This design was run with modified .lib files in place of the original ASAP7 PDK's. Gate delays, capacitances and power were changed (see the excerpt below), so these are not the results of the original ASAP7. The PDK's .lef, .gds and wire RC files are unchanged.

--- src/rtl/i2s_rx.sv ---
`default_nettype none
//==============================================================================
// Module   : i2s_rx
// Purpose  : Philips I2S receiver oversampled by clk_sys; emits paired L/R
//            samples. Optional bit-clock loss detection via I2S_RX_TIMEOUT_EN.
// Revision : 1.0 - initial release
//==============================================================================
module i2s_rx #(
    parameter int DATA_BITS      = 16,
    parameter int SYNC_STAGES    = 2,
    parameter int TIMEOUT_CYCLES = 4096
) (
    input  logic                 clk_sys,
    input  logic                 reset,
    input  logic                 sclk,
    input  logic                 lrclk,
    input  logic                 sdata,
    output logic [DATA_BITS-1:0] left_chan,
    output logic [DATA_BITS-1:0] right_chan,
    output logic                 sample_valid,
    output logic                 frame_err,
    output logic                 link_lost
);

    typedef enum logic [0:0] {
        HUNT = 1'b0,
        RUN  = 1'b1
    } state_t;

    localparam logic [6:0] c_data_bits = 7'(DATA_BITS);

    logic [1:0]             r_rst_pipe;
    logic                   w_rst;
    logic [SYNC_STAGES-1:0] r_sclk_pipe;
    logic [SYNC_STAGES-1:0] r_lr_pipe;
    logic [SYNC_STAGES-1:0] r_sd_pipe;
    logic                   r_sclk_d;
    logic                   r_lr_prev;
    logic                   w_bit_evt;
    logic                   w_lr;
    logic                   w_sd;
    logic                   w_boundary;
    logic                   w_r2l;
    logic                   w_timeout;
    state_t                 r_state;
    state_t                 w_state_next;
    logic [DATA_BITS-1:0]   r_shift;
    logic [DATA_BITS-1:0]   w_shift_in;
    logic [DATA_BITS-1:0]   w_word;
    logic [DATA_BITS-1:0]   r_held_left;
    logic [DATA_BITS-1:0]   r_word;
    logic [DATA_BITS-1:0]   r_left;
    logic [DATA_BITS-1:0]   r_right;
    logic [5:0]             r_bitcnt;
    logic [5:0]             w_cnt_in;
    logic [5:0]             r_left_len;
    logic [6:0]             w_len_clip;
    logic [6:0]             w_shamt;
    logic                   r_pend;
    logic                   r_err_pend;
    logic                   r_valid;
    logic                   r_err;

    // Reset asserts asynchronously but releases on a clk_sys edge
    always_ff @(posedge clk_sys or posedge reset) begin
        if (reset) begin
            r_rst_pipe <= 2'b11;
        end else begin
            r_rst_pipe <= {r_rst_pipe[0], 1'b0};
        end
    end
    assign w_rst = r_rst_pipe[1];

    always_ff @(posedge clk_sys or posedge w_rst) begin
        if (w_rst) begin
            r_sclk_pipe <= '0;
            r_lr_pipe   <= '0;
            r_sd_pipe   <= '0;
            r_sclk_d    <= 1'b0;
        end else begin
            r_sclk_pipe <= {r_sclk_pipe[SYNC_STAGES-2:0], sclk};
            r_lr_pipe   <= {r_lr_pipe[SYNC_STAGES-2:0], lrclk};
            r_sd_pipe   <= {r_sd_pipe[SYNC_STAGES-2:0], sdata};
            r_sclk_d    <= r_sclk_pipe[SYNC_STAGES-1];
        end
    end

    assign w_bit_evt  = r_sclk_pipe[SYNC_STAGES-1] & ~r_sclk_d;
    assign w_lr       = r_lr_pipe[SYNC_STAGES-1];
    assign w_sd       = r_sd_pipe[SYNC_STAGES-1];
    assign w_boundary = w_bit_evt & (w_lr != r_lr_prev);
    assign w_r2l      = w_boundary & r_lr_prev & ~w_lr;

    // The boundary bit is the ending word's LSB, so shift it in before finalizing
    assign w_cnt_in   = (r_bitcnt == 6'd63) ? r_bitcnt : r_bitcnt + 6'd1;
    assign w_shift_in = ({1'b0, r_bitcnt} < c_data_bits) ?
                        {r_shift[DATA_BITS-2:0], w_sd} : r_shift;
    assign w_len_clip = ({1'b0, w_cnt_in} < c_data_bits) ? {1'b0, w_cnt_in} : c_data_bits;
    assign w_shamt    = c_data_bits - w_len_clip;
    assign w_word     = w_shift_in << w_shamt;

`ifdef I2S_RX_TIMEOUT_EN
    localparam logic [15:0] c_to_last = 16'(TIMEOUT_CYCLES - 1);

    logic [15:0] r_to_cnt;
    logic        r_link_lost;

    always_ff @(posedge clk_sys or posedge w_rst) begin
        if (w_rst) begin
            r_to_cnt <= '0;
        end else if (w_bit_evt) begin
            r_to_cnt <= '0;
        end else if (r_to_cnt != 16'hFFFF) begin
            r_to_cnt <= r_to_cnt + 16'd1;
        end
    end

    assign w_timeout = ~w_bit_evt & (r_to_cnt == c_to_last);

    always_ff @(posedge clk_sys or posedge w_rst) begin
        if (w_rst) begin
            r_link_lost <= 1'b0;
        end else if (w_timeout) begin
            r_link_lost <= 1'b1;
        end else if (r_pend) begin
            r_link_lost <= 1'b0;
        end
    end
    assign link_lost = r_link_lost;
`else
    assign w_timeout = 1'b0;
    assign link_lost = 1'b0;
`endif

    always_ff @(posedge clk_sys or posedge w_rst) begin
        if (w_rst) begin
            r_state <= HUNT;
        end else begin
            r_state <= w_state_next;
        end
    end

    always_comb begin
        w_state_next = r_state;
        case (r_state)
            HUNT:    if (w_r2l) w_state_next = RUN;
            RUN:     if (w_timeout) w_state_next = HUNT;
            default: w_state_next = HUNT;
        endcase
    end

    always_ff @(posedge clk_sys or posedge w_rst) begin
        if (w_rst) begin
            r_lr_prev   <= 1'b0;
            r_shift     <= '0;
            r_bitcnt    <= '0;
            r_held_left <= '0;
            r_left_len  <= '0;
            r_word      <= '0;
            r_pend      <= 1'b0;
            r_err_pend  <= 1'b0;
            r_left      <= '0;
            r_right     <= '0;
            r_valid     <= 1'b0;
            r_err       <= 1'b0;
        end else begin
            r_valid <= 1'b0;
            r_err   <= 1'b0;
            if (w_bit_evt) begin
                r_lr_prev <= w_lr;
            end
            if (r_pend) begin
                r_left  <= r_held_left;
                r_right <= r_word;
                r_valid <= 1'b1;
                r_err   <= r_err_pend;
                r_pend  <= 1'b0;
            end
            if (r_state == RUN && w_bit_evt) begin
                if (w_boundary) begin
                    r_shift  <= '0;
                    r_bitcnt <= '0;
                    if (w_lr) begin
                        r_held_left <= w_word;
                        r_left_len  <= w_cnt_in;
                    end else begin
                        r_word     <= w_word;
                        r_err_pend <= (w_cnt_in != r_left_len);
                        r_pend     <= 1'b1;
                    end
                end else begin
                    r_shift  <= w_shift_in;
                    r_bitcnt <= w_cnt_in;
                end
            end else if (w_r2l) begin
                r_shift  <= '0;
                r_bitcnt <= '0;
            end
            if (w_timeout) begin
                r_left   <= '0;
                r_right  <= '0;
                r_shift  <= '0;
                r_bitcnt <= '0;
                r_pend   <= 1'b0;
            end
        end
    end

    assign left_chan    = r_left;
    assign right_chan   = r_right;
    assign sample_valid = r_valid;
    assign frame_err    = r_err;

endmodule
`default_nettype wire

--- config.mk ---
export PLATFORM = asap7
export DESIGN_NAME = i2s_rx
export DESIGN_NICKNAME = d
export VERILOG_FILES = /design/src/rtl/i2s_rx.sv
export SDC_FILE = /design/constraint.sdc
export NUM_CORES = 1
export LEC_CHECK = 0
export ABC_AREA = 1
export BUFFER_PORTS_ARGS = -buffer_cell BUFx2_ASAP7_75t_R
export CELL_PAD_IN_SITES_DETAIL_PLACEMENT = 1
export CELL_PAD_IN_SITES_GLOBAL_PLACEMENT = 1
export CORE_ASPECT_RATIO = 0.9
export CORE_MARGIN = 1
export CORE_UTILIZATION = 41
export CORNER = WC
export CTS_BUF_LIST = BUFx8_ASAP7_75t_R
export CTS_CLUSTER_SIZE = 25
export DETAILED_ROUTE_END_ITERATION = 8
export GPL_ROUTABILITY_DRIVEN = 0
export PLACE_DENSITY_LB_ADDON = 0.2
export SYNTH_ARGS = -nofsm -noshare
export SYNTH_HDL_FRONTEND = slang
export SYNTH_SLANG_ARGS = --single-unit
export TNS_END_PERCENT = 10
export WC_NLDM_LIB_FILES = /design/modified/asap7sc7p5t_AO_RVT_SS_nldm_211120.lib /design/modified/asap7sc7p5t_INVBUF_RVT_SS_nldm_220122.lib /design/modified/asap7sc7p5t_OA_RVT_SS_nldm_211120.lib /design/modified/asap7sc7p5t_SIMPLE_RVT_SS_nldm_211120.lib /design/modified/asap7sc7p5t_SEQ_RVT_SS_nldm_220123.lib
--- constraint.sdc ---
# times in ps, capacitances in fF
create_clock -name clk_sys -period 571 [get_ports clk_sys]
set_clock_uncertainty 20 [all_clocks]
set_input_delay 28.55 -clock clk_sys [delete_from_list [all_inputs] [get_ports clk_sys]]
set_output_delay 28.55 -clock clk_sys [all_outputs]
set_load 3 [all_outputs]
--- asap7_excerpts/config.mk ---
# Some lines of asap7/config.mk
# The design's config.mk overrides what is set with ?=.
export DONT_USE_CELLS          = *x1p*_ASAP7* *xp*_ASAP7*
export DONT_USE_CELLS          += SDF* ICG*
export IO_PLACER_H             ?= M4
export IO_PLACER_V             ?= M5
export MIN_ROUTING_LAYER       ?= M2
export MIN_CLK_ROUTING_LAYER   ?= M4
export MAX_ROUTING_LAYER       ?= M7
--- asap7_excerpts/tech.lef ---
# Some lines of asap7/lef/asap7_tech_1x_201209.lef
LAYER M1
  TYPE ROUTING ;
  DIRECTION VERTICAL ;
  PITCH 0.036 ;
  WIDTH 0.018 ;
END M1
LAYER M2
  TYPE ROUTING ;
  DIRECTION HORIZONTAL ;
  WIDTH 0.018 ;
  PITCH 0.045 0.036 ;
END M2
LAYER M3
  TYPE ROUTING ;
  DIRECTION VERTICAL ;
  PITCH 0.036 ;
  WIDTH 0.018 ;
END M3
LAYER M4
  TYPE ROUTING ;
  DIRECTION HORIZONTAL ;
  PITCH 0.048 ;
  WIDTH 0.024 ;
END M4
LAYER M5
  TYPE ROUTING ;
  DIRECTION VERTICAL ;
  PITCH 0.048 ;
  WIDTH 0.024 ;
END M5
LAYER M6
  TYPE ROUTING ;
  DIRECTION HORIZONTAL ;
  PITCH 0.064 ;
  WIDTH 0.032 ;
END M6
LAYER M7
  TYPE ROUTING ;
  DIRECTION VERTICAL ;
  PITCH 0.064 ;
  WIDTH 0.032 ;
  TYPE ROUTING ;
  DIRECTION VERTICAL ;
END M7
# Some lines of asap7/lef/asap7sc7p5t_28_R_1x_220121a.lef
SITE asap7sc7p5t
  CLASS CORE ;
  SIZE 0.054 BY 0.270 ;
END asap7sc7p5t
--- asap7_excerpts/setRC.tcl ---
# Some lines of asap7/setRC.tcl
# Resistance in kohm and capacitance in fF, per um of wire. Final timing uses extracted values instead.
set_layer_rc -layer M2 -resistance 4.62311E-02 -capacitance 1.84542E-01
set_layer_rc -layer M3 -resistance 3.63251E-02 -capacitance 1.53955E-01
set_layer_rc -layer M4 -resistance 2.03083E-02 -capacitance 1.89434E-01
set_layer_rc -layer M5 -resistance 1.93005E-02 -capacitance 1.71593E-01
set_layer_rc -layer M6 -resistance 1.18619E-02 -capacitance 1.76146E-01
set_layer_rc -layer M7 -resistance 1.25311E-02 -capacitance 1.47030E-01
set_wire_rc -signal -resistance 3.23151E-02 -capacitance 1.73323E-01
set_wire_rc -clock -resistance 5.13971E-02 -capacitance 1.44549E-01
--- asap7_excerpts/modified/cells.lib ---
/* modified .lib: these are not the original PDK's values */
/* An excerpt, not the whole library; the values are the modified ones that the flow read. Cells:
   for some kinds of gate, the type with the most total area after synthesis of the first run. Some
   cells of the worst setup path after layout of the first run are included. Some of that path's
   arcs have their delay table, with only the index points near the path's slews and loads. Further
   tables are examples, with their first few index points only. All files have the units and
   conditions of the first. Other cells, attributes and tables are omitted. */
/* /design/modified/asap7sc7p5t_AO_RVT_SS_nldm_211120.lib (modified) */
library (asap7sc7p5t_AO_RVT_SS_nldm_211120) {
  delay_model : table_lookup;
  capacitive_load_unit (1,ff);
  leakage_power_unit : "1pW";
  time_unit : "1ps";
  voltage_unit : "1V";
  nom_voltage : 0.63;
  lu_table_template (delay_template_7x7_x1) {
    variable_1 : input_net_transition;
    variable_2 : total_output_net_capacitance;
  }
  power_lut_template (power_template_7x7_x1) {
    variable_1 : input_transition_time;
    variable_2 : total_output_net_capacitance;
  }
  cell (AO31x2_ASAP7_75t_R) {
    area : 0.23328;
    pin (Y) {
      direction : output;
      function : "(A1 * A2 * A3) + (B)";
      timing () {
        related_pin : "A1";
        timing_sense : positive_unate;
        timing_type : combinational;
        cell_rise (delay_template_7x7_x1) {
          index_1 ("40, 80");
          index_2 ("1.44, 2.88");
          values ( \
            "39.6741, 45.3744", \
            "48.4929, 54.3505" \
          );
        }
      }
    }
    pin (A1) {
      direction : input;
      capacitance : 1.36305;
      rise_capacitance : 1.35159;
      fall_capacitance : 1.36305;
    }
    pin (A2) {
      direction : input;
      capacitance : 1.26644;
      rise_capacitance : 1.26644;
      fall_capacitance : 1.26332;
    }
    pin (A3) {
      direction : input;
      capacitance : 1.25403;
      rise_capacitance : 1.25403;
      fall_capacitance : 1.24788;
    }
    pin (B) {
      direction : input;
      capacitance : 1.14276;
      rise_capacitance : 1.14276;
      fall_capacitance : 1.1422;
    }
  }
  cell (AOI21x1_ASAP7_75t_R) {
    area : 0.11664;
    leakage_power () {
      value : 3545.19;
    }
    pin (Y) {
      direction : output;
      function : "(!A1 * !B) + (!A2 * !B)";
      internal_power () {
        related_pin : "B";
        when : "(!A1 * !A2)";
        rise_power (power_template_7x7_x1) {
          index_1 ("5, 10, 20");
          index_2 ("0.36, 0.72");
          values ( \
            "0.214698, 0.217327", \
            "0.210998, 0.212392", \
            "0.206727, 0.2081" \
          );
        }
      }
    }
    pin (A1) {
      direction : input;
      capacitance : 1.36917;
      rise_capacitance : 1.35768;
      fall_capacitance : 1.36917;
    }
    pin (A2) {
      direction : input;
      capacitance : 1.17752;
      rise_capacitance : 1.17752;
      fall_capacitance : 1.17453;
    }
    pin (B) {
      direction : input;
      capacitance : 1.41825;
      rise_capacitance : 1.41825;
      fall_capacitance : 1.41544;
    }
  }
}
/* /design/modified/asap7sc7p5t_INVBUF_RVT_SS_nldm_220122.lib (modified) */
library (asap7sc7p5t_INVBUF_RVT_SS_nldm_211120) {
  lu_table_template (delay_template_7x7_x1) {
    variable_1 : input_net_transition;
    variable_2 : total_output_net_capacitance;
  }
  cell (BUFx2_ASAP7_75t_R) {
    area : 0.0729;
    leakage_power () {
      value : 2772.27;
    }
    pin (Y) {
      direction : output;
      function : "A";
    }
    pin (A) {
      direction : input;
      capacitance : 0.65845;
      rise_capacitance : 0.65845;
      fall_capacitance : 0.658288;
    }
  }
  cell (BUFx6f_ASAP7_75t_R) {
    area : 0.1458;
    pin (Y) {
      direction : output;
      function : "A";
      timing () {
        related_pin : "A";
        timing_sense : positive_unate;
        timing_type : combinational;
        cell_rise (delay_template_7x7_x1) {
          index_1 ("40, 80");
          index_2 ("5.76, 11.52");
          values ( \
            "50.248, 59.5763", \
            "63.3282, 72.7889" \
          );
        }
      }
    }
    pin (A) {
      direction : input;
      capacitance : 1.45501;
      rise_capacitance : 1.45501;
      fall_capacitance : 1.45343;
    }
  }
  cell (INVx1_ASAP7_75t_R) {
    area : 0.04374;
    leakage_power () {
      value : 1386.03;
    }
    pin (Y) {
      direction : output;
      function : "!A";
      timing () {
        related_pin : "A";
        timing_sense : negative_unate;
        timing_type : combinational;
        cell_rise (delay_template_7x7_x1) {
          index_1 ("5, 10");
          index_2 ("0.72, 1.44, 2.88");
          values ( \
            "8.54499, 12.576, 20.5357", \
            "10.0667, 14.1256, 22.0943" \
          );
        }
      }
    }
    pin (A) {
      direction : input;
      capacitance : 0.746608;
      rise_capacitance : 0.746608;
      fall_capacitance : 0.745764;
    }
  }
}
/* /design/modified/asap7sc7p5t_OA_RVT_SS_nldm_211120.lib (modified) */
library (asap7sc7p5t_OA_RVT_SS_nldm_211120) {
  lu_table_template (delay_template_7x7_x1) {
    variable_1 : input_net_transition;
    variable_2 : total_output_net_capacitance;
  }
  cell (OAI21x1_ASAP7_75t_R) {
    area : 0.11664;
    leakage_power () {
      value : 3952.06;
    }
    pin (Y) {
      direction : output;
      function : "(!A1 * !A2) + (!B)";
      timing () {
        related_pin : "A1";
        timing_sense : negative_unate;
        timing_type : combinational;
        cell_rise (delay_template_7x7_x1) {
          index_1 ("20, 40");
          index_2 ("0.72, 1.44, 2.88");
          values ( \
            "24.24, 30.0255, 41.5476", \
            "30.8657, 37.7326, 49.1305" \
          );
        }
      }
    }
    pin (A1) {
      direction : input;
      capacitance : 1.35728;
      rise_capacitance : 1.35728;
      fall_capacitance : 1.34439;
    }
    pin (A2) {
      direction : input;
      capacitance : 1.15416;
      rise_capacitance : 1.15416;
      fall_capacitance : 1.1517;
    }
    pin (B) {
      direction : input;
      capacitance : 1.54118;
      rise_capacitance : 1.53996;
      fall_capacitance : 1.54118;
    }
  }
}
/* /design/modified/asap7sc7p5t_SIMPLE_RVT_SS_nldm_211120.lib (modified) */
library (asap7sc7p5t_SIMPLE_RVT_SS_nldm_211120) {
  lu_table_template (delay_template_7x7_x1) {
    variable_1 : input_net_transition;
    variable_2 : total_output_net_capacitance;
  }
  power_lut_template (power_template_7x7_x1) {
    variable_1 : input_transition_time;
    variable_2 : total_output_net_capacitance;
  }
  cell (AND2x2_ASAP7_75t_R) {
    area : 0.08748;
    leakage_power () {
      value : 5442.89;
    }
    pin (Y) {
      direction : output;
      function : "(A * B)";
      timing () {
        related_pin : "A";
        timing_sense : positive_unate;
        timing_type : combinational;
        cell_rise (delay_template_7x7_x1) {
          index_1 ("5, 10");
          index_2 ("1.44, 2.88");
          values ( \
            "24.6485, 29.5908", \
            "25.8906, 30.8305" \
          );
        }
      }
    }
    pin (A) {
      direction : input;
      capacitance : 0.402746;
      rise_capacitance : 0.402746;
      fall_capacitance : 0.393439;
    }
    pin (B) {
      direction : input;
      capacitance : 0.441349;
      rise_capacitance : 0.440899;
      fall_capacitance : 0.441349;
    }
  }
  cell (NAND2x2_ASAP7_75t_R) {
    area : 0.1458;
    leakage_power () {
      value : 2855.71;
    }
    pin (Y) {
      direction : output;
      function : "(!A) + (!B)";
      timing () {
        related_pin : "B";
        timing_sense : negative_unate;
        timing_type : combinational;
        cell_rise (delay_template_7x7_x1) {
          index_1 ("20, 40, 80, 160");
          index_2 ("1.44, 2.88, 5.76");
          values ( \
            "26.7367, 33.969, 48.4645", \
            "35.1359, 44.662, 59.622", \
            "46.855, 59.6476, 79.7979", \
            "62.7536, 80.5602, 108.276" \
          );
        }
      }
    }
    pin (A) {
      direction : input;
      capacitance : 1.59419;
      rise_capacitance : 1.59419;
      fall_capacitance : 1.53999;
    }
    pin (B) {
      direction : input;
      capacitance : 1.70075;
      rise_capacitance : 1.70075;
      fall_capacitance : 1.69869;
    }
  }
  cell (NOR2x1_ASAP7_75t_R) {
    area : 0.08748;
    leakage_power () {
      value : 2164.05;
    }
    pin (Y) {
      direction : output;
      function : "(!A * !B)";
      timing () {
        related_pin : "A";
        timing_sense : negative_unate;
        timing_type : combinational;
        cell_fall (delay_template_7x7_x1) {
          index_1 ("40, 80");
          index_2 ("0.72, 1.44, 2.88");
          values ( \
            "27.9173, 33.447, 42.433", \
            "38.4471, 45.8792, 58.0516" \
          );
        }
      }
      internal_power () {
        related_pin : "B";
        rise_power (power_template_7x7_x1) {
          index_1 ("5, 10, 20");
          index_2 ("0.72, 1.44");
          values ( \
            "0.189807, 0.192569", \
            "0.184718, 0.188031", \
            "0.180612, 0.183308" \
          );
        }
      }
    }
    pin (A) {
      direction : input;
      capacitance : 1.19406;
      rise_capacitance : 1.15963;
      fall_capacitance : 1.19406;
    }
    pin (B) {
      direction : input;
      capacitance : 1.21368;
      rise_capacitance : 1.21368;
      fall_capacitance : 1.21149;
    }
  }
  cell (OR2x2_ASAP7_75t_R) {
    area : 0.08748;
    leakage_power () {
      value : 4237.18;
    }
    pin (Y) {
      direction : output;
      function : "(A) + (B)";
      timing () {
        related_pin : "A";
        timing_sense : positive_unate;
        timing_type : combinational;
        cell_rise (delay_template_7x7_x1) {
          index_1 ("5, 10, 20");
          index_2 ("1.44, 2.88");
          values ( \
            "39.227, 47.2061", \
            "42.0586, 50.0302", \
            "47.4241, 55.3751" \
          );
        }
      }
    }
    pin (A) {
      direction : input;
      capacitance : 0.473034;
      rise_capacitance : 0.464643;
      fall_capacitance : 0.473034;
    }
    pin (B) {
      direction : input;
      capacitance : 0.486821;
      rise_capacitance : 0.486821;
      fall_capacitance : 0.485815;
    }
  }
  cell (TIEHIx1_ASAP7_75t_R) {
    area : 0.04374;
    leakage_power () {
      value : 2.53917;
    }
    pin (H) {
      direction : output;
      function : "1";
    }
  }
  cell (XNOR2x2_ASAP7_75t_R) {
    area : 0.16038;
    leakage_power () {
      value : 5477.53;
    }
    pin (Y) {
      direction : output;
      function : "(A * B) + (!A * !B)";
      timing () {
        related_pin : "A";
        timing_sense : positive_unate;
        timing_type : combinational;
        when : "B";
        cell_rise (delay_template_7x7_x1) {
          index_1 ("5, 10, 20");
          index_2 ("1.44, 2.88");
          values ( \
            "48.6611, 57.6415", \
            "50.6806, 59.6642", \
            "54.6608, 63.6279" \
          );
        }
      }
    }
    pin (A) {
      direction : input;
      capacitance : 1.13676;
      rise_capacitance : 1.13574;
      fall_capacitance : 1.13676;
    }
    pin (B) {
      direction : input;
      capacitance : 1.08208;
      rise_capacitance : 1.08208;
      fall_capacitance : 0.974796;
    }
  }
}
/* /design/modified/asap7sc7p5t_SEQ_RVT_SS_nldm_220123.lib (modified) */
library (asap7sc7p5t_SEQ_RVT_SS_nldm_220123) {
  lu_table_template (delay_template_7x7) {
    variable_1 : input_net_transition;
    variable_2 : total_output_net_capacitance;
  }
  power_lut_template (passive_power_template_7x1) {
    variable_1 : input_transition_time;
  }
  cell (DFFASRHQNx1_ASAP7_75t_R) {
    area : 0.37908;
    leakage_power () {
      value : 7287.99;
    }
    pin (QN) {
      direction : output;
      function : "IQN";
      timing () {
        related_pin : "CLK";
        timing_sense : non_unate;
        timing_type : rising_edge;
        cell_fall (delay_template_7x7) {
          index_1 ("20, 40, 80");
          index_2 ("2.88, 5.76");
          values ( \
            "95.2067, 113.081", \
            "101.222, 119.084", \
            "110.838, 128.718" \
          );
        }
      }
    }
    pin (CLK) {
      direction : input;
      capacitance : 0.529458;
      rise_capacitance : 0.529458;
      fall_capacitance : 0.528743;
      internal_power () {
        when : "(!D * !RESETN * !SETN * !QN)";
        rise_power (passive_power_template_7x1) {
          index_1 ("5, 10");
          values ( \
            "0.35661, 0.353969" \
          );
        }
      }
    }
    pin (D) {
      direction : input;
      capacitance : 0.643929;
      rise_capacitance : 0.643929;
      fall_capacitance : 0.636465;
    }
    pin (RESETN) {
      direction : input;
      capacitance : 0.858911;
      rise_capacitance : 0.858911;
      fall_capacitance : 0.855301;
    }
    pin (SETN) {
      direction : input;
      capacitance : 1.25222;
      rise_capacitance : 1.25222;
      fall_capacitance : 1.2516;
    }
    ff (IQN,IQNN) {
      clear : "!SETN";
      clocked_on : "CLK";
      next_state : "!D";
      preset : "!RESETN";
    }
  }
}
Results with the modified .lib:
After elaboration in Yosys (flattened, before gate mapping)
Index checks and enable logic that the tools add are counted.
{"block": "totals", "ff_bits": 107, "latchBits": 0, "mem_bits_rw": 0, "mem_bits_ro": 0, "input_bits": 5, "output_inout_bits": 35, "memories": 0}
{"block": "classes", "addsub": 2, "multipliers": 0, "div_mod_pow": 0, "order_cmp": 2, "n_eq_ne": 3, "shift": 1, "muxes": 16, "n_bitwise": 7, "n_reduce_logical": 4}
{"op": "16-bit 2-to-1 mux", "n": 4}
{"op": "6-bit 2-to-1 mux", "n": 5}
{"op": "16-bit by 7-bit << shifter with 16-bit output", "n": 1}
{"op": "6-bit by 5-bit less-than comparator with 1-bit output (second input constant)", "n": 2}
{"op": "5-bit by 6-bit subtractor with 7-bit output (first input constant)", "n": 1}
{"op": "6-bit by 1-bit adder with 6-bit output (second input constant)", "n": 1}
{"op": "6-bit equality test (second input constant)", "n": 1}
{"op": "1-bit 2-to-1 mux", "n": 6}
{"op": "6-bit != test", "n": 1}
{"op": "3-bit AND reduction", "n": 2}
{"op": "1-bit bitwise AND", "n": 4}
{"op": "1-bit inverter", "n": 3}
{"op": "1-bit one-hot mux with 2 select lines", "n": 1}
{"op": "2-bit nonzero test", "n": 1}
{"op": "1-bit logical AND", "n": 1}
{"op": "1-bit != test", "n": 1}

Depth between registers and ports, before layout
Gate-level depths: netlist of the first run.
{"block": "depth", "ltp_word": 7, "ltp_mapped": 11, "ltp_nobuf": 10}

Worst setup path before layout of the first run
OpenSTA, ideal clock, no wires.
{"block": "synth_timing", "path_kind": "register to register", "startpoint": "reg r_bitcnt[0]", "endpoint": "reg r_held_left[13]", "setup_ps": 30.4, "arrival_time_ps": 520.9, "required_ps": 520.6, "setup_slack_ps": -0.3, "stages_incl_launch_ff": 10, "n_path_buf": 2, "synth_period_minus_slack_ps": 571.3, "cell_sequence": "DFFASRHQNx1 > NOR2x2 > AOI21x1 > BUFx6f > BUFx12f > AOI21x1 > OAI21x1 > AOI21x1 > OAI21x1 > AO31x2"}
{"block": "synth_via", "elab_chain_cells": 6, "elab_cells_between_ends": 9}
{"element": "from (decl)", "line": "54", "text": "logic [5:0] r_bitcnt;"}
{"element": "from (signal assigned)", "line": "193", "text": "r_bitcnt <= w_cnt_in;"}
{"element": "6-bit by 1-bit adder with 6-bit output or 6-bit equality test (tied branches)", "line": "95", "text": "assign w_cnt_in = (r_bitcnt == 6'd63) ? r_bitcnt : r_bitcnt + 6'd1;"}
{"element": "6-bit 2-to-1 mux", "line": "95"}
{"element": "6-bit by 5-bit less-than comparator with 1-bit output", "line": "98", "text": "assign w_len_clip = ({1'b0, w_cnt_in} < c_data_bits) ? {1'b0, w_cnt_in} : c_data_bits;"}
{"element": "6-bit 2-to-1 mux", "line": "98"}
{"element": "5-bit by 6-bit subtractor with 7-bit output", "line": "99", "text": "assign w_shamt = c_data_bits - w_len_clip;"}
{"element": "16-bit by 7-bit << shifter with 16-bit output *", "line": "100", "text": "assign w_word = w_shift_in << w_shamt;"}
{"element": "to (signal assigned)", "line": "184", "text": "r_held_left <= w_word;"}
{"element": "to (decl)", "line": "50", "text": "logic [DATA_BITS-1:0] r_held_left;"}
Mark *: on every way between the ends. The rest lies on a longest branch, timed or not.
A chain may end at the register's enable or synchronous reset.

Worst setup path after layout of the first run
{"block": "layout_timing", "startpoint": "reg r_bitcnt[5]", "endpoint": "reg r_word[14]"}
{"block": "layout_via", "elab_chain_cells": 6, "elab_cells_between_ends": 9}
{"element": "6-bit by 1-bit adder with 6-bit output or 6-bit equality test (tied branches)", "line": "95"}
{"element": "6-bit 2-to-1 mux", "line": "95"}
{"element": "6-bit by 5-bit less-than comparator with 1-bit output", "line": "98"}
{"element": "6-bit 2-to-1 mux", "line": "98"}
{"element": "5-bit by 6-bit subtractor with 7-bit output", "line": "99"}
{"element": "16-bit by 7-bit << shifter with 16-bit output *", "line": "100"}
{"element": "to (signal assigned)", "line": "187", "text": "r_word <= w_word;"}
{"element": "to (decl)", "line": "51", "text": "logic [DATA_BITS-1:0] r_word;"}
Marks and branches as above.

The excerpt's cells in the synthesized netlist of the first run
{"cell": "DFFASRHQNx1", "n": 107, "total_area_um2": 40.562}
{"cell": "AOI21x1", "n": 68, "total_area_um2": 7.932}
{"cell": "NOR2x1", "n": 82, "total_area_um2": 7.173}
{"cell": "INVx1", "n": 87, "total_area_um2": 3.805}
{"cell": "OAI21x1", "n": 30, "total_area_um2": 3.499}
{"cell": "AND2x2", "n": 34, "total_area_um2": 2.974}
{"cell": "AO31x2", "n": 10, "total_area_um2": 2.333}
{"cell": "BUFx2", "n": 21, "total_area_um2": 1.531}
{"cell": "BUFx6f", "n": 5, "total_area_um2": 0.729}
{"cell": "NAND2x2", "n": 5, "total_area_um2": 0.729}
{"cell": "XNOR2x2", "n": 2, "total_area_um2": 0.321}
{"cell": "OR2x2", "n": 1, "total_area_um2": 0.087}
{"cell": "TIEHIx1", "n": 1, "total_area_um2": 0.044}
{"cell": "other types (24)", "n": 159, "total_area_um2": 16.577}
{"cell": "all cells", "n": 612, "total_area_um2": 88.296}

Cell delays on the worst setup path of the routed design of the first run
With extracted wires. A load is pins plus wire; the timer also models wire resistance, so a delay can differ from the table's value at that load.
{"block": "layout_launch", "path_kind": "register to register", "launch_clock_arrival_ps": 126.9}
{"cell": "DFFASRHQNx1", "pins": "CLK->QN", "edge_in_out": "rise->fall", "input_wire_delay_ps": 0.0, "input_transition_ps": 52.2, "fanout": 2, "load_fF": 3.00, "arc_delay_ps": 104.8, "out_arrival_ps": 231.7}
{"cell": "NAND2x2", "pins": "B->Y", "edge_in_out": "fall->rise", "input_wire_delay_ps": 0.2, "input_transition_ps": 53.6, "fanout": 3, "load_fF": 3.77, "arc_delay_ps": 54.8, "out_arrival_ps": 286.7}
{"cell": "BUFx6f", "pins": "A->Y", "edge_in_out": "rise->rise", "input_wire_delay_ps": 0.3, "input_transition_ps": 66.1, "fanout": 6, "load_fF": 9.65, "arc_delay_ps": 64.6, "out_arrival_ps": 351.5}
{"cell": "BUFx12f", "pins": "A->Y", "edge_in_out": "rise->rise", "input_wire_delay_ps": 1.5, "input_transition_ps": 43.5, "fanout": 7, "load_fF": 8.44, "arc_delay_ps": 48.7, "out_arrival_ps": 401.7}
{"cell": "AO21x1", "pins": "A2->Y", "edge_in_out": "rise->rise", "input_wire_delay_ps": 1.7, "input_transition_ps": 26.0, "fanout": 3, "load_fF": 3.91, "arc_delay_ps": 51.5, "out_arrival_ps": 454.9}
{"cell": "NOR2x1", "pins": "A->Y", "edge_in_out": "rise->fall", "input_wire_delay_ps": 0.8, "input_transition_ps": 63.1, "fanout": 1, "load_fF": 1.40, "arc_delay_ps": 40.2, "out_arrival_ps": 495.9}
{"cell": "OAI21x1", "pins": "A1->Y", "edge_in_out": "fall->rise", "input_wire_delay_ps": 0.1, "input_transition_ps": 38.8, "fanout": 1, "load_fF": 1.62, "arc_delay_ps": 38.7, "out_arrival_ps": 534.7}
{"cell": "AOI21x1", "pins": "A1->Y", "edge_in_out": "rise->fall", "input_wire_delay_ps": 0.2, "input_transition_ps": 48.6, "fanout": 1, "load_fF": 1.86, "arc_delay_ps": 29.0, "out_arrival_ps": 563.9}
{"cell": "NAND2x2", "pins": "B->Y", "edge_in_out": "fall->rise", "input_wire_delay_ps": 0.2, "input_transition_ps": 32.5, "fanout": 2, "load_fF": 2.90, "arc_delay_ps": 40.7, "out_arrival_ps": 604.8}
{"cell": "AO31x2", "pins": "A1->Y", "edge_in_out": "rise->rise", "input_wire_delay_ps": 0.2, "input_transition_ps": 56.8, "fanout": 1, "load_fF": 0.84, "arc_delay_ps": 41.0, "out_arrival_ps": 645.9}
{"block": "layout_capture", "arrival_time_ps": 646.0, "required_ps": 649.2, "setup_slack_ps": 3.2}

Results with the modified .lib:
==> results of run 1 <==
final cells by class:
class                   count  area (sq um)  share of cell area, %
tie cells                 109          4.77                   4.68
inverters                  89          4.01                   3.93
clock buffers              10          1.75                   1.72
clock inverters             6          1.14                   1.12
repair buffers             84          7.14                   7.01
flip-flops and latches    107          40.6                   39.8
multi-input cells         375          39.6                   38.9
well taps                 102          2.97                   2.92
sequential cells by signal, indices dropped and copies added (netlist names), 2 cells and up:
| name | count |
|---|---|
| left_chan | 16 |
| r_bitcnt | 6 |
| r_held_left | 16 |
| r_left_len | 6 |
| r_lr_pipe | 2 |
| r_rst_pipe | 2 |
| r_sclk_pipe | 2 |
| r_sd_pipe | 2 |
| r_shift | 16 |
| r_word | 16 |
| right_chan | 16 |
cell usage after synthesis:
cell type and n:
DFFASRHQNx1 107, INVx1 87, NOR2x1 82, AOI21x1 68, AO21x1 63, AND2x2 34
AND3x1 33, OAI21x1 30, BUFx2 21, AO22x1 12, AO31x2 10, OAI22x1 10
NAND2x1 8, BUFx3 6, BUFx6f 5, NAND2x2 5, AND2x4 3, BUFx12f 3
NOR2x2 3, BUFx4f 2, NAND3x1 2, XNOR2x2 2, XOR2x2 2, AND3x2 1
AND4x1 1, AOI211x1 1, BUFx5 1, BUFx8 1, INVx3 1, INVx5 1
NOR3x1 1, OA21x2 1, OA22x2 1, OR2x2 1, OR3x1 1, TIEHIx1 1
TIELOx1 1
final timing paths:
check | endpoint | depth (start not counted) | slack, ps
setup / recovery | r_word[14] | 9 | 3
hold / removal | r_rst_pipe[1] | 5 | 4
hold reg to reg | r_rst_pipe[1] | 1 | 33
max in group asynchronous | r_left_len[1] | 1 | 319
setup reg to reg | r_word[14] | 9 | 3
min in group clk_sys | r_lr_pipe[0] | 4 | 5
kinds of logic (layout without fill, tap and decap cells):
kind of cell | count (synthesis) | count (layout) | synth area share, %
compound gates | 196 | 196 | 25.7
simple gates | 175 | 175 | 18.3
buf+inv | 128 | 189 | 9.15
flops | 107 | 107 | 45.9
xor+xnor | 4 | 4 | 0.727
other cells | 2 | 109 | 0.0991
report_power, final:
part	switching (W)	total [W]	internal, W
clock	0.0000793	0.000159	0.0000793
sequential	0.0000217	0.000293	0.000271
combinational	0.000153	0.000268	0.000113
total	0.000254	0.000719	0.000463
timing repair:
action                     in CTS  in global routing
hold endpoints to repair        5                  1
hold buffers                   12                  1
gates resized for setup         0                  7
setup endpoints to repair       0                 16
layout by cell type (no fill, tap or decap), types with 3 or more instances in the layout:
cell type	synthesis	layout
BUFx3	6	3
AO21x1	63	63
INVx6	0	3
AO31x2	10	10
DFFASRHQNx1	107	107
OAI21x1	30	30
BUFx6f	5	9
TIEHIx1	1	107
INVx1	87	86
BUFx8	1	10
BUFx2	21	68
NAND2x1	8	7
AND2x2	34	34
AND3x1	33	33
AOI21x1	68	68
AO22x1	12	12
NAND2x2	5	6
AND2x4	3	3
OAI22x1	10	10
NOR2x2	3	3
NOR2x1	82	82
worst register-to-register path, delay by kind of cell, from the launching register on:
kind            cells  stage delay, ps
compound gates      4             162
flops               1             105
simple gates        3             137
buf+inv             2             115
through the flow:
| step | worst slack (ps) | TNS [ps] | util (%) | cells |
|---|---|---|---|---|
| finish | 3.19 | 0 | 48.1 | 882 |
| global route | -9.71 | -94.0 | 48.1 | 882 |
| global placement | 18.6 | 0 | 46.2 | 853 |
| detailed placement | 12.9 | 0 | 46.2 | 853 |
| floorplan | -43.0 | -4513 | - | 719 |
| CTS | 3.72 | 0 | 48.0 | 881 |
per-layer routing:
metal  global-route usage (%)  share of wire (%)  up-vias
M7                          0                  0        -
M6                          0                  0        0
M5                       1.50                1.6        0
M4                       1.65                5.0       26
M3                       14.9                 49      166
M2                       18.4                 44     3255
M1                          -                  -     2196
==> metrics.txt, run 1 <==
grt total ovfl=0; flops & latches, synth=107; Synth warnings=1; detailed placement HPWL=1.23 mm; status=finished clean; routed wire length=1.61 mm; # diodes=0; min Tclk post-route=568 ps; mean routed wirelength per cell=1.83 microns; WP buf/inv=2; Critical Path RT=649 ps; largest fanout on the critical path=7; crit path cell chain=NAND2x2 -> BUFx6f -> BUFx12f -> AO21x1 -> NOR2x1 -> OAI21x1 -> AOI21x1 -> NAND2x2 -> AO31x2; H-tree Lvls=3; Setup crit end kind=flip-flop; Seq/Total Area, Yosys=45.9%; drt first-iter violations=71; Setup Buffers After CTS=0; Final Max Tran Viols=0; max-cap violation count=0; peak supply drop=2380 uV; Critical Path Slowest Stage Cell=DFFASRHQNx1; Syn Inst Count=612; first-pass GRT wire length=2.72 mm; DIE HEIGHT=15.9 microns; synth top area cells=DFFASRHQNx1, AOI21x1, NOR2x1; fillcell total=1,382; Final ANT Viol Nets=0; WL M3=797 microns; Final nets=780; vias after detailed routing=5,643; M4 routed WL=80 microns; area post-placement=97.9 sq um; post-synthesis cell area=88.3 sq um; TritonCTS clock tree=built; WHS=3.96 ps; largest stage delay on the critical path=105 ps; DRT Pass-1 Iters=3; CTS Buf Count=9; Syn-to-layout area delta=15.5%; Core Box Area=212 sq um; Root Buffer=BUFx8; total power=0.000719 W; pin count of the biggest net entering global routing=59; final cycle utilization of the critical path=99.4%; Final Hold Vio Count=0; Sink Count=107; CTS Buffer Depth=2; Ports=40; Worst-Skew Late Latency=127 ps; clock-pin slew on the worst setup and hold paths=52 ps; cell area after layout=102 sq um; most used cell, CP=NAND2x2; critical path data arrival time=646 ps; share of layout cells above drive strength 1=21.4%; Worst R2R Start=r_bitcnt[5]; Slew headroom=20.9%; leading area contributor after synthesis=DFFASRHQNx1; Critical Path Start=r_bitcnt[5]; Vias per Instance=6.40; Horiz. Die Dim=17.5 microns; Final Setup Violations=0; Mapped Avg Cell Area=0.144 sq um; GRT Util Overall=7.46%; fmax=1.76 GHz; DRC violations left=0; unrepaired setup endpoints after global routing=true; M2 WL=709 microns; critical path's top delay family=compound AO/OA/AOI/OAI gates; Yosys top cell area share=45.9%; Initial Util=41.7%; Setup CP Type=reg2reg; Slew @ Worst Pin=253 ps; vias in the first global route=5,460; Port-buffer cells=38; Startpoint Class=flip-flop; power per cell area=7050 mW/mm^2; static leakage=2000 nW; Hold WC Path Type=in2async; distinct cell type count after synthesis=37; row count=51; die area=278 sq um
Power figures use the tool's default switching activity.
==> inputs of run 2 (changes only) <==
--- a/config.mk
+++ b/config.mk
@@ -9,7 +9,7 @@
 export BUFFER_PORTS_ARGS = -buffer_cell BUFx2_ASAP7_75t_R
 export CELL_PAD_IN_SITES_DETAIL_PLACEMENT = 1
 export CELL_PAD_IN_SITES_GLOBAL_PLACEMENT = 1
-export CORE_ASPECT_RATIO = 0.9
+export CORE_ASPECT_RATIO = 1.2
 export CORE_MARGIN = 1
 export CORE_UTILIZATION = 41
 export CORNER = WC
@@ -17,6 +17,7 @@
 export CTS_CLUSTER_SIZE = 25
 export DETAILED_ROUTE_END_ITERATION = 8
 export GPL_ROUTABILITY_DRIVEN = 0
+export GPL_TIMING_DRIVEN = 0
 export PLACE_DENSITY_LB_ADDON = 0.2
 export SYNTH_ARGS = -nofsm -noshare
 export SYNTH_HDL_FRONTEND = slang
Results with the modified .lib:
==> run 2 against run 1 <==
  * The flow now finishes with violations (negative setup slack)
  * Non-clock buffer count is 27 higher
  * Sequential share of layout area shrank 1.6 points
  * Sequential cell count did not move
  * Setup slack worse by 22 ps
  * Global-route usage increased by 0.39 points
  * Largest cell class unchanged
  * Core utilization is 1.9 points higher
==> metrics.txt, run 2 (same netlist as run 1, synthesis figures left out) <==
pre-CTS setup slack=-48.7 ps; detailed placement HPWL=1.38 mm; Core Util, Final=50.0%; Final nets=807; Ports=40; Gate power share=39.8%; Horiz. Die Dim=15.4 microns; Switching Share=35.3%; reg2reg setup slack=-19 ps; Final WS setup=-18.9 ps; area occupied by multi-input gates=40.0 sq um; Slew @ Worst Pin=170 ps; DIE HEIGHT=18.1 microns; Critical Path Slowest Stage Cell=DFFASRHQNx1; fmax=1.70 GHz; routed wire length=1.72 mm; final cycle utilization of the critical path=103%; # diodes=0; drt first-iter violations=98; cell area after layout=106 sq um; clock group share of total power=20.7%; most used cell, CP=NAND2x2; Core Box Area=212 sq um; Critical Path RT=652 ps; largest stage delay on the critical path=106 ps; first-pass GRT wire length=2.84 mm; status=finished with violations; commonest cells after routing, fill and taps aside=DFFASRHQNx1, TIEHIx1, INVx1; sw power=0.000261 W; Final Hold Vio Count=0; row count=59; violated checks=negative setup slack; die area=278 sq um; GRT Util Overall=7.85%; WHS=32.6 ps; static leakage=2130 nW; Syn-to-layout area delta=20.3%; Worst R2R End=r_word[13]; max-cap violation count=0; Vias per Instance=6.21; DRT Pass-1 Iters=3; Hold WC Path Type=reg2reg; largest fanout on the critical path=7; DRC violations left=0; area post-placement=101 sq um; Root Buffer=BUFx8; fillcell total=1,436; hold endpoint=r_rst_pipe[1]; pin count of the biggest net entering global routing=21; unrepaired setup endpoints after global routing=true; Startpoint Class=flip-flop; power per cell area=6960 mW/mm^2; crit path cell chain=NAND2x2 -> AOI21x1 -> AND2x4 -> BUFx12f -> INVx6 -> BUFx6f -> AOI211x1 -> OAI21x1 -> NAND2x2 -> AO31x2; share of layout cells above drive strength 1=24.5%; Initial Util=41.6%; mean routed wirelength per cell=1.86 microns; Final Setup Violations=24; sequential cell area=40.6 sq um; Slew headroom=46.9%; Worst R2R Start=r_bitcnt[5]; grt total ovfl=0; H-tree Lvls=3; min Tclk post-route=590 ps; clock-pin slew on the worst setup and hold paths=52 ps; Setup CP Type=reg2reg; peak supply drop=2420 uV; vias in the first global route=5,684; Final Max Tran Viols=0; register share of total power=39.5%; Port-buffer cells=38; Final ANT Viol Nets=0; critical path data arrival time=671 ps; Sink Count=107; vias after detailed routing=5,748; hold wc startpoint=r_rst_pipe[0]; Pint=0.000476 W; CTS Buf Count=9; CTS Buffer Depth=2; Setup crit end kind=flip-flop; TritonCTS clock tree=built; FF-to-FF path depth=10; Worst-Skew Late Latency=128 ps; Cells on Worst Hold Path=1
run 2: cell types whose count changed in the layout (fill, tap and decap cells not counted), sizes merged:
cell	previous run	this run
BUF	94	120
INV	93	94
run 2: final cells by class:
type,count,area share [%]
sequential,107,38.2
multi-input combinational,375,37.7
timing repair buffer,72,5.74
tie,109,4.49
buffer,39,4.31
inverter,89,3.77
tap,118,3.24
clock buffer,9,1.48
clock inverter,7,1.11
run 2: how the worst max path moves through the flow:
stage / to / from / slack [ps] / cells after the start
6_report: r_word[13] / r_bitcnt[5] / -19 / 10
4_1_cts: r_held_left[7] / r_bitcnt[5] / -22 / 10
2_1_floorplan: frame_err / r_rst_pipe[1] / -43 / 0
3_3_place_gp: left_chan[15] / r_rst_pipe[1] / -166 / 0
5_1_grt: r_held_left[7] / r_bitcnt[5] / -44 / 10
3_5_place_dp: r_word[7] / r_bitcnt[0] / -49 / 10
run 2: per-stage QoR:
| stage | std cells | total power [W] | TNS, ps |
|---|---|---|---|
| global placement | 875 | 0.000578 | -17152 |
| floorplan | 719 | 0.000541 | -4513 |
| detailed placement | 887 | 0.000583 | -789 |
| finish | 925 | 0.000740 | -269 |
| CTS | 922 | 0.000744 | -339 |
| global route | 925 | 0.000763 | -916 |
run 2: timing repair:
| action | 4_1_cts | 5_1_grt |
|---|---|---|
| endpoints found under the hold margin | 5 | 3 |
| setup buffers | 3 | 0 |
| hold buffers | 13 | 3 |
| resized for setup | 24 | 1 |
| setup endpoints to repair | 32 | 31 |
| pin swaps | 19 | 6 |
| gates cloned | 3 | 0 |
run 2: power groups by stage:
stage | Clock (W) | Sequential, W | Combinational, W
floorplan | 0 | 0.000302 | 0.000239
CTS | 0.000155 | 0.000293 | 0.000296
detailed placement | 0 | 0.000302 | 0.000282
finish | 0.000153 | 0.000293 | 0.000294
global placement | 0 | 0.000305 | 0.000272
global route | 0.000161 | 0.000294 | 0.000308
run 2: routing by layer:
metal | track usage [%] | up-vias | part of all wire [%] | wire length, microns
M7 | 0 | - | 0 | 0
M6 | 0 | 0 | 0 | 0
M5 | 2.22 | 0 | 2.7 | 46
M4 | 1.49 | 33 | 4.1 | 70
M3 | 18.2 | 170 | 56 | 964
M2 | 16.0 | 3296 | 37 | 636
M1 | - | 2249 | - | -
run 2: critical path: cells and delay by family (launching register included):
kind	cells	cell delay, ps
and+or+nand+nor	3	143
AOI/OAI and AO/OA	4	190
buffers and inverters	3	102
DFF	1	105
==> inputs of run 3 (changes only) <==
--- a/config.mk
+++ b/config.mk
@@ -18,7 +18,8 @@
 export DETAILED_ROUTE_END_ITERATION = 8
 export GPL_ROUTABILITY_DRIVEN = 0
 export GPL_TIMING_DRIVEN = 0
-export PLACE_DENSITY_LB_ADDON = 0.2
+export PLACE_DENSITY = 0.72
+export SKIP_CTS_REPAIR_TIMING = 1
 export SYNTH_ARGS = -nofsm -noshare
 export SYNTH_HDL_FRONTEND = slang
 export SYNTH_SLANG_ARGS = --single-unit
Results with the modified .lib:
==> run 3 against run 2 <==
  * Design area increased by 0.15%
  * First-iteration DRC count shrank 11%
  * Highest routed layer unchanged
  * Combinational power about the same
  * Critical path depth up 1
  * Maximum frequency decreased by 0.93%
  * Critical path type unchanged
  * Setup slack worse by 5.5 ps
  * Core utilization grew 0.076 points
  * Total power about the same
  * Cell count unchanged
  * Wire length rose by 1.2%
  * The run still ends with negative setup slack unresolved
  * Via count is 0.82% lower
==> metrics.txt, run 3 (same netlist as run 1, synthesis figures left out) <==
DRT Pass-1 Iters=3; CTS Buffer Depth=2; max-cap violation count=0; peak supply drop=2100 uV; clock-pin slew on the worst setup and hold paths=48 ps; Final Max Tran Viols=0; TritonCTS clock tree=built; hold endpoint=r_sclk_pipe[0]; pin count of the biggest net entering global routing=21; vias in the first global route=5,507; Hold WC Path Type=in2reg; static leakage=2130 nW; Core Box Area=212 sq um; Final Hold Vio Count=0; Critical Path RT=651 ps; area post-placement=101 sq um; min Tclk post-route=595 ps; Final WS setup=-24.4 ps; violated checks=negative setup slack; Port-buffer cells=38; detailed placement HPWL=1.41 mm; DRC violations left=0; Setup crit end kind=flip-flop; Sink Count=107; Final nets=807; unrepaired setup endpoints after global routing=true; Slew @ Worst Pin=179 ps; pre-CTS setup slack=-47.4 ps; Syn-to-layout area delta=20.5%; FF-to-FF path depth=11; critical path data arrival time=676 ps; GRT Util Overall=7.82%; power per cell area=6950 mW/mm^2; commonest cells after routing, fill and taps aside=DFFASRHQNx1, TIEHIx1, INVx1; Cells on Worst Hold Path=4; die area=278 sq um; largest fanout on the critical path=10; status=finished with violations; Root Buffer=BUFx8; # diodes=0; final cell count without fillers=925; Initial Util=41.6%; Worst R2R Start=r_bitcnt[4]; reg2reg setup slack=-24 ps; mean routed wirelength per cell=1.88 microns; cell area after layout=106 sq um; hold wc startpoint=sclk; CTS Buf Count=9; WHS=5.80 ps; row count=59; H-tree Lvls=3; Ports=40; first-pass GRT wire length=2.83 mm; final cycle utilization of the critical path=104%; Setup CP Type=reg2reg; Slew headroom=44.0%; DIE HEIGHT=18.1 microns; Final Setup Violations=20; grt total ovfl=0; drt first-iter violations=87; Startpoint Class=flip-flop; Final ANT Viol Nets=0; M4 routed WL=70 microns; share of layout cells above drive strength 1=24.4%; DR top layer=M5; setup tns final=-288 ps; DP Cell Count=888; M2 WL=656 microns; Worst-Skew Late Latency=125 ps; Vias per Instance=6.16; vias after detailed routing=5,701; Worst R2R End=r_word[12]; routed wire length=1.74 mm; fmax=1.68 GHz; Horiz. Die Dim=15.4 microns; WL M3=979 microns
run 3: layout make-up:
type / instances / area, sq um
Multi-Input combinational cell: 375 / 39.8
Inverter: 89 / 4.02
Timing Repair Buffer: 72 / 6.34
Buffer: 39 / 4.49
Fill cell: 1431 / 106
Tie cell: 109 / 4.77
Clock buffer: 9 / 1.57
Clock inverter: 7 / 1.36
Sequential cell: 107 / 40.6
Tap cell: 118 / 3.44
run 3: power breakdown:
part	internal [W]	switching [W]
Clock	0.0000724	0.0000798
Sequential	0.000271	0.0000233
Combinational	0.000133	0.000159
run 3: critical path: stages (launching register included):
cell and delay (ps):
DFFASRHQNx1 100, BUFx3 70, BUFx4f 68, AOI21x1 30, AOI21x1 28, INVx1 28, AND2x2 31, NOR2x1 26
NAND2x1 46, AOI21x1 31, NAND2x2 45, AO31x2 41
run 3: how the worst max path moves through the flow:
stage	end	slack, ps	cells after the start	startpoint
5_1_grt	r_held_left[7]	-45	10	r_bitcnt[5]
2_1_floorplan	frame_err	-43	0	r_rst_pipe[1]
3_3_place_gp	sample_valid	-167	0	r_rst_pipe[1]
4_1_cts	r_held_left[7]	-53	10	r_bitcnt[0]
3_5_place_dp	r_held_left[7]	-47	10	r_bitcnt[0]
6_report	r_word[12]	-24	11	r_bitcnt[4]
run 3: stage by stage:
stage / utilization (%) / power, W
floorplan: - / 0.000541
global placement: 46.7 / 0.000577
detailed placement: 47.5 / 0.000585
CTS: 48.9 / 0.000733
global route: 50.1 / 0.000762
finish: 50.1 / 0.000740
run 3: layer usage:
| layer | vias up | global-route usage, % |
|---|---|---|
| M3 | 149 | 18.0 |
| M4 | 34 | 1.48 |
| M5 | 0 | 1.79 |
| M2 | 3268 | 16.5 |
| M7 | - | 0 |
| M1 | 2250 | - |
| M6 | 0 | 0 |
